**src/rtl/irq_request_ctrl_pkg.sv**
```systemverilog
// irq_request_ctrl_pkg: shared state encoding, default widths and intr/int_clr handshake timing
//
// Handshake between irq_request_ctrl (initiator) and the fetch CU (responder):
//   - intr is a plain flop output. It rises on the clock edge where the controller
//     enters ASSERT. That happens only when stall_in and fetch_busy were both low
//     and int_en was high in the cycle before.
//   - The fetch CU sees intr and drives int_clr high for the cycle in which it
//     accepts the interrupt vector load.
//   - On the edge that samples int_clr=1 while intr is high, intr falls and
//     in_service rises together. int_clr at any other time is ignored.
//   - If int_clr does not come back within ACK_TIMEOUT cycles of intr being high,
//     intr falls, ack_err latches and the request goes back into the pending queue.
//   - in_service stays high until the rti_done pulse for the handler's RTI.
package irq_request_ctrl_pkg;

    localparam logic [1:0] ST_IDLE    = 2'd0;
    localparam logic [1:0] ST_PEND    = 2'd1;
    localparam logic [1:0] ST_ASSERT  = 2'd2;
    localparam logic [1:0] ST_SERVICE = 2'd3;

    typedef enum logic [1:0] {
        IDLE    = ST_IDLE,
        PEND    = ST_PEND,
        ASSERT  = ST_ASSERT,
        SERVICE = ST_SERVICE
    } irq_state_e;

    localparam int SYNC_STAGES_DEF = 2;
    localparam int PEND_W_DEF      = 2;
    localparam int ACK_TIMEOUT_DEF = 8;

endpackage

```
**src/rtl/irq_sync_edge.sv**
```systemverilog
// irq_sync_edge: multi-flop synchronizer for an asynchronous pin plus a one-cycle rising-edge pulse
//
// Ports:
//   clk    system clock
//   reset  asynchronous, active-high reset (clears every flop)
//   din    asynchronous input pin
//   rise   one-cycle pulse when the synchronized level goes 0 -> 1
module irq_sync_edge #(
    parameter int STAGES = 2
) (
    input  logic clk,
    input  logic reset,
    input  logic din,
    output logic rise
);

    logic [STAGES-1:0] sync;
    logic              last_q;

    if (STAGES < 2) begin : g_chk
        $error("irq_sync_edge: STAGES must be at least 2");
    end

    always_ff @(posedge clk or posedge reset) begin
        if (reset) begin
            sync   <= '0;
            last_q <= 1'b0;
        end else begin
            sync   <= {sync[STAGES-2:0], din};
            last_q <= sync[STAGES-1];
        end
    end

    assign rise = sync[STAGES-1] & ~last_q;

endmodule

```
**src/rtl/irq_request_ctrl.sv**
```systemverilog
// irq_request_ctrl: queues external interrupt edges and drives the intr/int_clr handshake to the fetch CU
//
// Ports:
//   clk         system clock
//   reset       asynchronous, active-high reset
//   irq_in      external interrupt pin (asynchronous, rising-edge)
//   int_en      global interrupt enable
//   stall_in    pipeline stall; blocks raising intr
//   fetch_busy  fetch CU mid multi-cycle sequence; blocks raising intr
//   int_clr     acknowledge from the fetch CU
//   rti_done    one-cycle pulse when an RTI retires
//   intr        registered interrupt request
//   in_service  handler running
//   pend_cnt    saturating count of queued requests
//   irq_lost    sticky: a request was dropped because the queue was full
//   ack_err     sticky: intr timed out without int_clr
module irq_request_ctrl
    import irq_request_ctrl_pkg::*;
#(
    parameter int SYNC_STAGES = SYNC_STAGES_DEF,
    parameter int PEND_W      = PEND_W_DEF,
    parameter int ACK_TIMEOUT = ACK_TIMEOUT_DEF
) (
    input  logic              clk,
    input  logic              reset,
    input  logic              irq_in,
    input  logic              int_en,
    input  logic              stall_in,
    input  logic              fetch_busy,
    input  logic              int_clr,
    input  logic              rti_done,
    output logic              intr,
    output logic              in_service,
    output logic [PEND_W-1:0] pend_cnt,
    output logic              irq_lost,
    output logic              ack_err
);

    localparam int              TW     = $clog2(ACK_TIMEOUT + 1);
    localparam logic [TW-1:0]   T_LAST = TW'(ACK_TIMEOUT - 1);
    localparam int              SW     = PEND_W + 2;
    localparam logic [SW-1:0]   P_MAX  = SW'((1 << PEND_W) - 1);

    irq_state_e    state, nxt_state;
    logic [TW-1:0] tcnt;
    logic          irq_edge;
    logic          edge_q, requeue, dequeue, timeout;
    logic [SW-1:0] pend_sum;

    irq_sync_edge #(.STAGES(SYNC_STAGES)) u_sync (
        .clk   (clk),
        .reset (reset),
        .din   (irq_in),
        .rise  (irq_edge)
    );

    // The pending count is computed with two spare bits so that an increment and a
    // decrement in the same cycle cancel before saturation is applied.
    always_comb begin
        nxt_state = state;
        edge_q    = irq_edge;
        requeue   = 1'b0;
        dequeue   = 1'b0;
        timeout   = 1'b0;
        case (state)
            IDLE: begin
                if (int_en && (irq_edge || pend_cnt != '0)) begin
                    nxt_state = PEND;
                    // A fresh edge is launched directly; otherwise the oldest queued request is taken.
                    edge_q    = 1'b0;
                    dequeue   = !irq_edge;
                end
            end
            PEND: begin
                if (!int_en) begin
                    nxt_state = IDLE;
                    requeue   = 1'b1;
                end else if (!stall_in && !fetch_busy) begin
                    nxt_state = ASSERT;
                end
            end
            ASSERT: begin
                if (int_clr) begin
                    nxt_state = SERVICE;
                end else if (tcnt == T_LAST) begin
                    nxt_state = IDLE;
                    requeue   = 1'b1;
                    timeout   = 1'b1;
                end
            end
            SERVICE: begin
                if (rti_done) begin
                    nxt_state = (int_en && pend_cnt != '0) ? PEND : IDLE;
                    dequeue   = int_en && pend_cnt != '0;
                end
            end
            default: nxt_state = IDLE;
        endcase
        pend_sum = {2'b00, pend_cnt} + SW'(edge_q) + SW'(requeue) - SW'(dequeue);
    end

    always_ff @(posedge clk or posedge reset) begin
        if (reset) begin
            state      <= IDLE;
            tcnt       <= '0;
            intr       <= 1'b0;
            in_service <= 1'b0;
            pend_cnt   <= '0;
            irq_lost   <= 1'b0;
            ack_err    <= 1'b0;
        end else begin
            state      <= nxt_state;
            tcnt       <= (state == ASSERT && nxt_state == ASSERT) ? tcnt + TW'(1) : '0;
            intr       <= nxt_state == ASSERT;
            in_service <= nxt_state == SERVICE;
            pend_cnt   <= (pend_sum > P_MAX) ? P_MAX[PEND_W-1:0] : pend_sum[PEND_W-1:0];
            irq_lost   <= irq_lost | (pend_sum > P_MAX);
            ack_err    <= ack_err | timeout;
        end
    end

endmodule

```
**config.mk**
```make
export PLATFORM = ihp-sg13g2
export DESIGN_NAME = irq_request_ctrl
export DESIGN_NICKNAME = d
export VERILOG_FILES = /design/src/rtl/irq_request_ctrl_pkg.sv /design/src/rtl/irq_sync_edge.sv /design/src/rtl/irq_request_ctrl.sv
export SDC_FILE = /design/constraint.sdc
export NUM_CORES = 1
export LEC_CHECK = 0
export ABC_CLOCK_PERIOD_IN_PS = 1450
export BUFFER_PORTS_ARGS = -buffer_cell sg13g2_buf_4
export CORE_UTILIZATION = 32
export DETAILED_ROUTE_END_ITERATION = 6
export HOLD_SLACK_MARGIN = 0.05
export PLACE_DENSITY = 0.51
export SLEW_MARGIN = 20
export SYNTH_ARGS = -nofsm -noshare
export SYNTH_HDL_FRONTEND = slang
export SYNTH_SLANG_ARGS = --single-unit
```
**constraint.sdc**
```tcl
create_clock -name clk -period 1.45 [get_ports clk]
set_clock_uncertainty 0.15 [all_clocks]
set_input_delay 0.145 -clock clk [delete_from_list [all_inputs] [get_ports clk]]
set_output_delay 0.145 -clock clk [all_outputs]
set_load 0.01 [all_outputs]
```
==> PnR_summary.wiki, run 1 <==
{| class="wikitable"
! Metric !! Value
|-
| Final cycle utilization of the critical path || 0.8913
|-
| Effective utilization at floorplan || 0.3500
|-
| Global-route congestion overflow total || 0
|-
| Post-detailed-route DRC marker count || 0
|-
| Detail Placement HPWL || around 1.8 mm
|-
| Distinct cell type count of the synthesized netlist || 25
|-
| Number of top-level pins || 14
|-
| Final-report setup violation count || 0
|-
| Run status || finished clean
|-
| Initial detailed-routing violation count || 64
|-
| Unrepaired setup endpoints after global routing || false
|-
| Path type of the worst setup path || in -> reg
|-
| Time the final worst path needs with I/O delays and setup || 1.292 ns
|-
| Clock buffer depth || 2
|-
| Class of the worst hold path || reg -> reg
|-
| Metal3 wire length || about 1000 um
|-
| Cell Area, Synth || 0.001372 mm2
|-
| Via count of the first global-routing pass || ~660
|-
| Synthesized instance count || between 80 and 90
|-
| Number of vias per cell || between 5 and 6
|-
| Metal4 WL post-DR || around 43 um
|-
| Number of nets with antenna violations after detailed routing || 0
|-
| Static leakage || 145.9 nW
|-
| Clock latency reported for the late side of the worst-skew pair || 0.18 ns
|-
| List of most frequent post-synthesis cells || 15 x dfrbpq_1, 11 x nor2_1, 8 x inv_1
|-
| Vertical extent of the die || ~100 um
|-
| Power Total || about 0.0012 W
|-
| Buffer cell driving the clock tree root || buf_2
|-
| Maximum capacitance violations || 0
|-
| Number of cells on the worst hold path || 0
|-
| Slew Viols, Final || 0
|-
| Layout Nets || 119
|-
| Net switching power figure || about 0.0003 W
|-
| Area delta synth->final || 23.94%
|-
| Antenna cell count || 0
|-
| Average size of a mapped cell || ~16 um2
|-
| Slew margin rel. || 0.9131
|-
| Detailed-routing wirelength on Metal2 || 1.241 mm
|-
| Die area || ~0.010 mm2
|-
| Final cell count without fillers || between 100 and 150
|-
| Worst-path clk slew || roughly 0.05 ns
|-
| Fraction of final layout cells with drive strength greater than 1 || 0.2182
|-
| Share of synthesized area spent on multiplexers || 0.01323
|-
| Area fraction in and, or, nand and nor cells after synthesis || 0.2540
|-
| Pin count of the biggest net entering global routing || 9
|-
| Cell type with the highest aggregate area in the netlist || dfrbpq_1
|-
| Clock network fraction of design power || 0.137
|-
| Number of buffers inserted during clock tree synthesis || 5
|-
| Switching power share of the total || 0.2562
|-
| Clock sink count || 15
|-
| Number of levels in the clock H-tree || 2
|-
| Core region area || 0.003919 mm2
|-
| Share of the synthesized area in compound gates (AO/OA/AOI/OAI) || 0.1269
|-
| Total global-route track usage || 0.03769
|-
| Most used DFF post-synth || dfrbpq_1
|-
| Number of antenna violations at the first check in global routing || 0
|-
| Maximum fanout count along the critical path || 6
|-
| Clock tree from TritonCTS || built
|-
| Number of storage elements in the synthesis netlist || 15
|-
| Critical Path Sink Type || register
|-
| Number of nets in the synthesized netlist || 92
|-
| Core Util, Final || 0.4338
|-
| Most common cell in the synthesized netlist || dfrbpq_1
|-
| Dominant combinational cell family by area after synthesis || simple AND/OR/NAND/NOR gates
|-
| Power density over the cells || 697.8 mW/mm2
|-
| Post-CTS Repair Setup Buffers || 0
|-
| Portion of the post-synthesis area used by sequential elements || 0.5358
|-
| Worst hold slack || 0.07153 ns
|-
| Largest cells by area after synthesis || dfrbpq_1 54%, nor2_1 5.8%, o21ai_1 4.6%
|-
| Count of input and output buffers || 13
|-
| Number of max-fanout violations in the final report || 0
|-
| Highest attainable clock frequency || ~770 MHz
|-
| Reg2Reg Depth || 6
|-
| Die span in x || around 100 um
|-
| First-pass DRT Iterations || 4
|-
| Maximum ir drop on the vdd rail || around 2.5 mV
|-
| Tap cells || 0
|-
| Worst Tran Pin Value || 0.2179 ns
|-
| RePlAce Congestion || about 0.45
|-
| Total wire length || 2.278 mm
|-
| Synth warn || 1
|-
| XOR/XNOR Fraction of Synth Area || 0.03175
|-
| Cell Rows || 16
|-
| Global-route wire length before repair || 3.888 mm
|-
| Internal power component || 0.0008822 W
|-
| Power share of the combinational group || 0.289
|-
| WP data required || approximately 1.4 ns
|-
| Portion of total power attributed to sequential cells || 0.574
|-
| Crit path arrival time || about 1.2 ns
|-
| WL/cell || between 20 and 25 um
|-
| Final Hold Viols || 0
|-
| Total Negative Setup Slacks || 0 ns
|-
| Top-area cell type share of the netlist area || 0.5358
|-
| Startpoint class of the critical path || input pin
|-
| DR vias || around 630
|-
| Cell count after placement || 100
|}
[cells by family (layout without fill, tap and decap cells)]
kind of cell | after synthesis | in the layout
xor+xnor | 3 | 3
compound gates | 17 | 17
buf+inv | 9 | 35
simple gates | 39 | 39
flops | 15 | 15
mux | 1 | 1
[routing by layer]
layer / vias up / share of wire / global-route usage
Metal2: 281 / 0.54 / 0.09995
Metal1: 347 / - / -
Metal5: - / 0 / 0
Metal4: 0 / 0.019 / 0
Metal3: 6 / 0.44 / 0.05614
[registers in the layout, indices dropped and copies added, names as in the netlist]
register	cells
intr	1
u_sync.last_q	1
ack_err	1
u_sync.sync	2
state	2
pend_cnt	2
irq_lost	1
tcnt	4
in_service	1
[area by class of cell]
type / count / area, um2
fillers: 248 / 2219
flip-flops and latches: 15 / 734.8
multi-input cells: 60 / 584.2
repair buffers: 21 / 286.7
clock buffers: 5 / 45.36
inverters: 8 / 43.55
clock inverters: 1 / 5.443
[critical path: stages]
cell and delay (ns):
dlygate4sd3_1 0.36, buf_4 0.09, nor4_2 0.18, nor2_2 0.12, xor2_1 0.11, mux2_1 0.14, a21oi_2 0.06
[timing repair]
| item | in CTS | in global routing |
|---|---|---|
| endpoints found under the hold margin | 3 | 0 |
| gates resized for setup | 0 | 0 |
| hold buffers | 4 | 0 |
[path summary, 6_finish.rpt]
check                      slack [ns]           start            end
min in group asynchronous        0.19           reset    pend_cnt[1]
max                              0.16         int_clr    pend_cnt[0]
min reg2reg                      0.07  u_sync.sync[1]  u_sync.last_q
max in group asynchronous        0.75           reset        tcnt[0]
min                              0.07  u_sync.sync[1]  u_sync.last_q
max reg2reg                      0.16         tcnt[0]    pend_cnt[0]
[per-stage QoR]
stage	setup WS, ns	instance area (um2)
floorplan	0.2776	1372
global placement	0.1616	1584
detailed placement	0.1604	1584
CTS	0.1424	1700
global route	0.03723	1700
finish	0.1575	1700
[layout by cell type (no fill, tap or decap)]
cell	count
nor4_2	1
and4_1	1
nor2_2	1
a21oi_2	1
xor2_1	2
nor3_1	5
dfrbpq_1	15
nor2b_1	2
a221oi_1	1
and2_1	1
nand3b_1	1
nand3_1	1
a22oi_1	3
nor2_1	11
buf_4	13
or2_2	1
dlygate4sd3_1	4
inv_1	9
nand2b_1	6
nand4_1	1
o21ai_1	7
buf_2	7
mux2_1	1
xnor2_1	1
a21o_1	1
buf_1	2
a21oi_1	4
nand2_1	7
[power by group through the flow]
stage	clock, W	combinational (W)	sequential, W
6_report	0.000163	0.000342	0.000681
3_5_place_dp	0	0.000329	0.000689
4_1_cts	0.000174	0.000345	0.000681
5_1_grt	0.000191	0.000388	0.000689
2_1_floorplan	0	0.000210	0.000693
3_3_place_gp	0	0.000326	0.000688
(Power assumes the default switching activity.)
==> inputs of run 2 (changes only) <==
--- a/config.mk
+++ b/config.mk
@@ -10,7 +10,6 @@
 export CORE_UTILIZATION = 32
 export DETAILED_ROUTE_END_ITERATION = 6
 export HOLD_SLACK_MARGIN = 0.05
-export PLACE_DENSITY = 0.51
 export SLEW_MARGIN = 20
 export SYNTH_ARGS = -nofsm -noshare
 export SYNTH_HDL_FRONTEND = slang
==> PnR_summary.wiki, run 2 (same netlist as run 1, synthesis figures left out) <==
{| class="wikitable"
! Metric !! Value
|-
| Core Util, Final || 0.4292
|-
| Effective utilization at floorplan || 0.3500
|-
| FF-to-FF setup slack || between 0.1 and 0.15 ns
|-
| Reg2Reg Depth || 7
|-
| Static leakage || ~150 nW
|-
| Count of input and output buffers || 13
|-
| Crit path arrival time || 1.25 ns
|-
| Global-route wire length before repair || around 4 mm
|-
| WP data required || 1.38 ns
|-
| Area occupied by multi-input gates || 584.2 um2
|-
| Critical Path Sink Type || register
|-
| Number of max-fanout violations in the final report || 0
|-
| Sequential cell area || approximately 730 um2
|-
| Time the final worst path needs with I/O delays and setup || about 1.3 ns
|-
| Post-detailed-route DRC marker count || 0
|-
| Fraction of final layout cells with drive strength greater than 1 || 0.2110
|-
| Die area || ~0.010 mm2
|-
| Reg2reg start || state[0]
|-
| Non-Filler Cell Area, Final || 0.001682 mm2
|-
| Number of top-level pins || 14
|-
| Worst setup slack after placement || 0.1410 ns
|-
| Total global-route track usage || 0.03779
|-
| Final cycle utilization of the critical path || 0.9132
|-
| Endpoint of the lowest-slack register-to-register path || pend_cnt[0]
|-
| Maximum ir drop on the vdd rail || 6.030 mV
|-
| Filler instances || 243
|-
| Number of nets with antenna violations after detailed routing || 0
|-
| RePlAce Congestion || roughly 0.46
|-
| Die span in x || between 100 and 150 um
|-
| Worst Tran Pin Value || between 0.2 and 0.25 ns
|-
| Global-route congestion overflow total || 0
|-
| Pin count of the biggest net entering global routing || 9
|-
| Max reg flops || 4
|-
| Area delta synth->final || 22.62%
|-
| Number of levels in the clock H-tree || 2
|-
| Post-CTS Repair Setup Buffers || 0
|-
| Core region area || slightly below 0.004 mm2
|-
| Run status || finished clean
|-
| Register ranked first by flip-flop count || tcnt
|-
| Clock tree from TritonCTS || built
|-
| First-pass DRT Iterations || 4
|-
| Cell Rows || 16
|-
| Clock buffer depth || 2
|-
| Number of buffers inserted during clock tree synthesis || 5
|-
| Class of the worst hold path || reg -> reg
|-
| Vertical extent of the die || approximately 100 um
|-
| Total Negative Setup Slacks || 0 ns
|-
| Highest attainable clock frequency || approximately 760 MHz
|-
| Setup WS post-layout || between 0.1 and 0.15 ns
|-
| Detail Placement HPWL || 1.703 mm
|-
| Startpoint class of the critical path || register
|-
| Layout Nets || roughly 120
|-
| Maximum fanout count along the critical path || 8
|-
| Initial detailed-routing violation count || 115
|-
| Tap cells || 0
|-
| Slew margin rel. || 0.9194
|-
| Number of antenna violations at the first check in global routing || 0
|-
| Maximum capacitance violations || 0
|-
| Unrepaired setup endpoints after global routing || false
|-
| Final Hold Viols || 0
|-
| Slew Viols, Final || 0
|-
| Final-report setup violation count || 0
|-
| DR vias || 622
|-
| Power density over the cells || between 700 and 800 mW/mm2
|-
| Via count of the first global-routing pass || about 660
|-
| Clock sink count || 15
|-
| Number of vias per cell || 5.706
|-
| Clock latency reported for the late side of the worst-skew pair || 0.19 ns
|-
| Cell Area, Placed || 0.001582 mm2
|-
| Number of instances resized during post-cts repair || 0
|-
| Most common library cell in the layout ignoring fill and taps || dfrbpq_1
|-
| Worst-path clk slew || ~0.050 ns
|-
| Total wire length || 2.277 mm
|-
| Worst min-delay path startpoint || u_sync.sync[0]
|-
| Antenna cell count || 0
|-
| Buffer cell driving the clock tree root || buf_2
|-
| Path type of the worst setup path || reg -> reg
|-
| Commonest non-fill, non-tap cells in the layout || 15 x dfrbpq_1, 13 x buf_4, 11 x nor2_1
|-
| Endpoint with the worst hold slack || u_sync.sync[1]
|-
| Number of cells on the worst hold path || 0
|-
| WL/cell || 20.89 um
|}
## run 2: per-stage QoR
stage / cells / power, W / hold slack, ns
2_1_floorplan: 84 / 0.0009036 / 0.02723
3_3_place_gp: 100 / 0.001005 / 0.03637
3_5_place_dp: 100 / 0.001012 / 0.03885
4_1_cts: 109 / 0.001193 / 0.05855
5_1_grt: 109 / 0.001262 / 0.06223
6_report: 109 / 0.001182 / 0.05437
## run 2: final cells by class
cell class	instances	share of cell area
clock buffer	5	0.02697
clock inverter	1	0.003236
inverter	8	0.02589
multi-input combinational	60	0.3474
sequential	15	0.4369
timing repair buffer	20	0.1597
## run 2: power breakdown
part	switching [W]	internal, W	total [W]
Combinational	0.000157	0.000166	0.000323
Clock	0.0000955	0.0000702	0.000166
Sequential	0.0000510	0.000642	0.000693
## run 2: critical path, stage by stage, from the launching register on
cell      delay (ns)
dfrbpq_1        0.25
buf_1           0.13
and4_1          0.16
nand2b_1        0.06
a22oi_1         0.14
xor2_1          0.15
mux2_1          0.12
a21oi_2         0.05
## run 2: worst max-delay path by stage
stage                  start     endpoint  slack (ns)  cells after the start
detailed placement  state[0]  pend_cnt[0]        0.14                      7
global placement     tcnt[0]  pend_cnt[0]        0.18                      6
CTS                  tcnt[0]  pend_cnt[0]        0.14                      6
finish              state[0]  pend_cnt[0]        0.13                      7
global route        state[0]  pend_cnt[0]        0.02                      7
floorplan            tcnt[0]  pend_cnt[0]        0.28                      6
## run 2: timing repair
item                                    4_1_cts  5_1_grt
hold endpoints to repair                      4        0
endpoints found under the setup margin        0        0
hold buffers                                  3        0
## run 2: routing by layer
metal / up-vias / GRT usage / wire length (um)
Metal1: 344 / - / -
Metal2: 269 / 0.09896 / 1182
Metal3: 9 / 0.05727 / 1048
Metal4: 0 / 0 / 46
Metal5: - / 0 / 0
==> inputs of run 3 (changes only) <==
--- a/config.mk
+++ b/config.mk
@@ -6,7 +6,8 @@
 export NUM_CORES = 1
 export LEC_CHECK = 0
 export ABC_CLOCK_PERIOD_IN_PS = 1450
-export BUFFER_PORTS_ARGS = -buffer_cell sg13g2_buf_4
+export BUFFER_PORTS_ARGS = -buffer_cell sg13g2_buf_2
+export CORE_MARGIN = 20
 export CORE_UTILIZATION = 32
 export DETAILED_ROUTE_END_ITERATION = 6
 export HOLD_SLACK_MARGIN = 0.05
==> PnR_summary.wiki, run 3 (same netlist as run 1, synthesis figures left out) <==
{| class="wikitable"
! Metric !! Value
|-
| Vertical extent of the die || approximately 110 um
|-
| Global-route wire length before repair || between 3 and 4 mm
|-
| Worst-path clk slew || about 0.050 ns
|-
| Unrepaired setup endpoints after global routing || false
|-
| Maximum fanout count along the critical path || 7
|-
| Number of top-level pins || 14
|-
| Most common library cell in the layout ignoring fill and taps || buf_2
|-
| DR vias || approximately 600
|-
| Count of input and output buffers || 13
|-
| Slew Viols, Final || 0
|-
| Highest attainable clock frequency || approximately 760 MHz
|-
| Antenna cell count || 0
|-
| Die span in x || about 110 um
|-
| Area delta synth->final || 15.74%
|-
| Register ranked first by flip-flop count || tcnt
|-
| Core region area || approximately 0.0039 mm2
|-
| Number of vias per cell || between 5 and 6
|-
| Run status || finished clean
|-
| Total wire length || approximately 2.2 mm
|-
| Power Total || ~0.0011 W
|-
| Core Util, Final || 0.4021
|-
| Commonest non-fill, non-tap cells in the layout || 19 x buf_2, 15 x dfrbpq_1, 11 x nor2_1
|-
| Clock tree from TritonCTS || built
|-
| Maximum ir drop on the vdd rail || 2.596 mV
|-
| Tap cells || 0
|-
| Sequential cell area || between 700 and 800 um2
|-
| Class of the worst hold path || reg -> reg
|-
| Number of antenna violations at the first check in global routing || 0
|-
| Power density over the cells || a little over 700 mW/mm2
|-
| Post-detailed-route DRC marker count || 0
|-
| RePlAce Congestion || about 0.47
|-
| Buffer cell driving the clock tree root || buf_2
|-
| Total global-route track usage || 0.03202
|-
| Fraction of final layout cells with drive strength greater than 1 || 0.2150
|-
| Final Hold Viols || 0
|-
| Non-Filler Cell Area, Final || between 0.0015 and 0.002 mm2
|-
| Number of levels in the clock H-tree || 2
|-
| Max reg flops || 4
|-
| Effective utilization at floorplan || 0.3474
|-
| Clock latency reported for the late side of the worst-skew pair || around 0.18 ns
|-
| Worst setup slack after placement || roughly 0.15 ns
|-
| WP data required || 1.37 ns
|-
| Cell Rows || 16
|-
| Worst stage delay on the critical path || between 0.2 and 0.3 ns
|-
| Layout Nets || 116
|-
| Global-route congestion overflow total || 0
|-
| Number of nets with antenna violations after detailed routing || 0
|-
| Initial detailed-routing violation count || 37
|-
| Final-report setup violation count || 0
|-
| Post-CTS Repair Setup Buffers || 0
|-
| Via count of the first global-routing pass || 638
|-
| Time the final worst path needs with I/O delays and setup || 1.319 ns
|-
| Path type of the worst setup path || reg -> reg
|-
| Critical Path Sink Type || register
|-
| Number of max-fanout violations in the final report || 0
|-
| Total Negative Setup Slacks || 0 ns
|-
| Slowest cell on the critical path || dfrbpq_1
|-
| Worst Tran Pin Value || 0.2075 ns
|-
| Filler instances || approximately 260
|-
| WL/cell || between 20 and 25 um
|-
| Count of buffer and inverter cells on the critical path || 1
|-
| Number of buffers inserted during clock tree synthesis || 5
|-
| First-pass DRT Iterations || 4
|-
| Pin count of the biggest net entering global routing || 9
|-
| Setup WS post-layout || roughly 0.13 ns
|-
| Number of instances resized during post-cts repair || 0
|-
| Cell Area, Placed || around 0.0015 mm2
|-
| Slew margin rel. || 0.9172
|-
| Crit path arrival time || approximately 1.2 ns
|-
| Maximum capacitance violations || 0
|-
| Final cycle utilization of the critical path || 0.9098
|-
| Area occupied by multi-input gates || about 600 um2
|-
| Detail Placement HPWL || 1.763 mm
|-
| Family of cells with the greatest summed delay on the critical path || compound AO/OA/AOI/OAI gates
|-
| Die area || 0.01112 mm2
|-
| Critical path cell sequence || buf_1 -> nand4_1 -> o21ai_1 -> a22oi_1 -> xor2_1 -> mux2_1 -> a21oi_2
|-
| Clock buffer depth || 2
|-
| Clock sink count || 15
|-
| Static leakage || ~150 nW
|-
| Startpoint class of the critical path || register
|}
run 3: cell types whose count changed in the layout (fill, tap and decap cells not counted):
cell and change:
buf_1 -1, buf_2 +13, dlygate4sd3_1 -1, buf_4 -13
run 3: metal layers:
layer	share of wire	wire [um]	track usage	vias to the layer above
Metal5	0	0	0	-
Metal2	0.57	1272	0.07806	256
Metal1	-	-	-	340
Metal4	0.0098	22	0	0
Metal3	0.42	945	0.05312	7
run 3: repair_timing:
| action | CTS | global route |
|---|---|---|
| endpoints found under the hold margin | 2 | 0 |
| endpoints found under the setup margin | 0 | 0 |
| hold buffers | 2 | 0 |
run 3: path summary, 6_finish.rpt:
check	slack (ns)	end	from	depth (start not counted)
max reg2reg	0.13	pend_cnt[0]	state[1]	7
min reg2reg	0.06	u_sync.sync[1]	u_sync.sync[0]	0
max	0.13	pend_cnt[0]	state[1]	7
min	0.06	u_sync.sync[1]	u_sync.sync[0]	0
max in group asynchronous	0.76	tcnt[0]	reset	3
min in group asynchronous	0.18	pend_cnt[0]	reset	2
run 3: per-stage QoR:
stage,hold WS (ns),instances
4_1_cts,0.05122,107
2_1_floorplan,0.02723,84
3_5_place_dp,0.03422,99
6_report,0.05647,107
5_1_grt,0.05769,107
3_3_place_gp,0.03688,99
run 3: final cells by class:
type	instances	area share
Multi-Input combinational cell	60	0.3680
Inverter	8	0.02743
Sequential cell	15	0.4629
Clock buffer	5	0.02857
Clock inverter	1	0.003429
Timing Repair Buffer	18	0.1097
run 3: worst register-to-register path, stage delays in order (launching register included):
cell and delay [ns]:
dfrbpq_1 0.25, buf_1 0.12, nand4_1 0.13, o21ai_1 0.10
a22oi_1 0.13, xor2_1 0.13, mux2_1 0.13, a21oi_2 0.06
run 3: power breakdown:
part           switching (W)  total, W  internal (W)
logic               0.000156  0.000290      0.000134
registers          0.0000492  0.000692      0.000642
clock network      0.0000918  0.000162     0.0000701
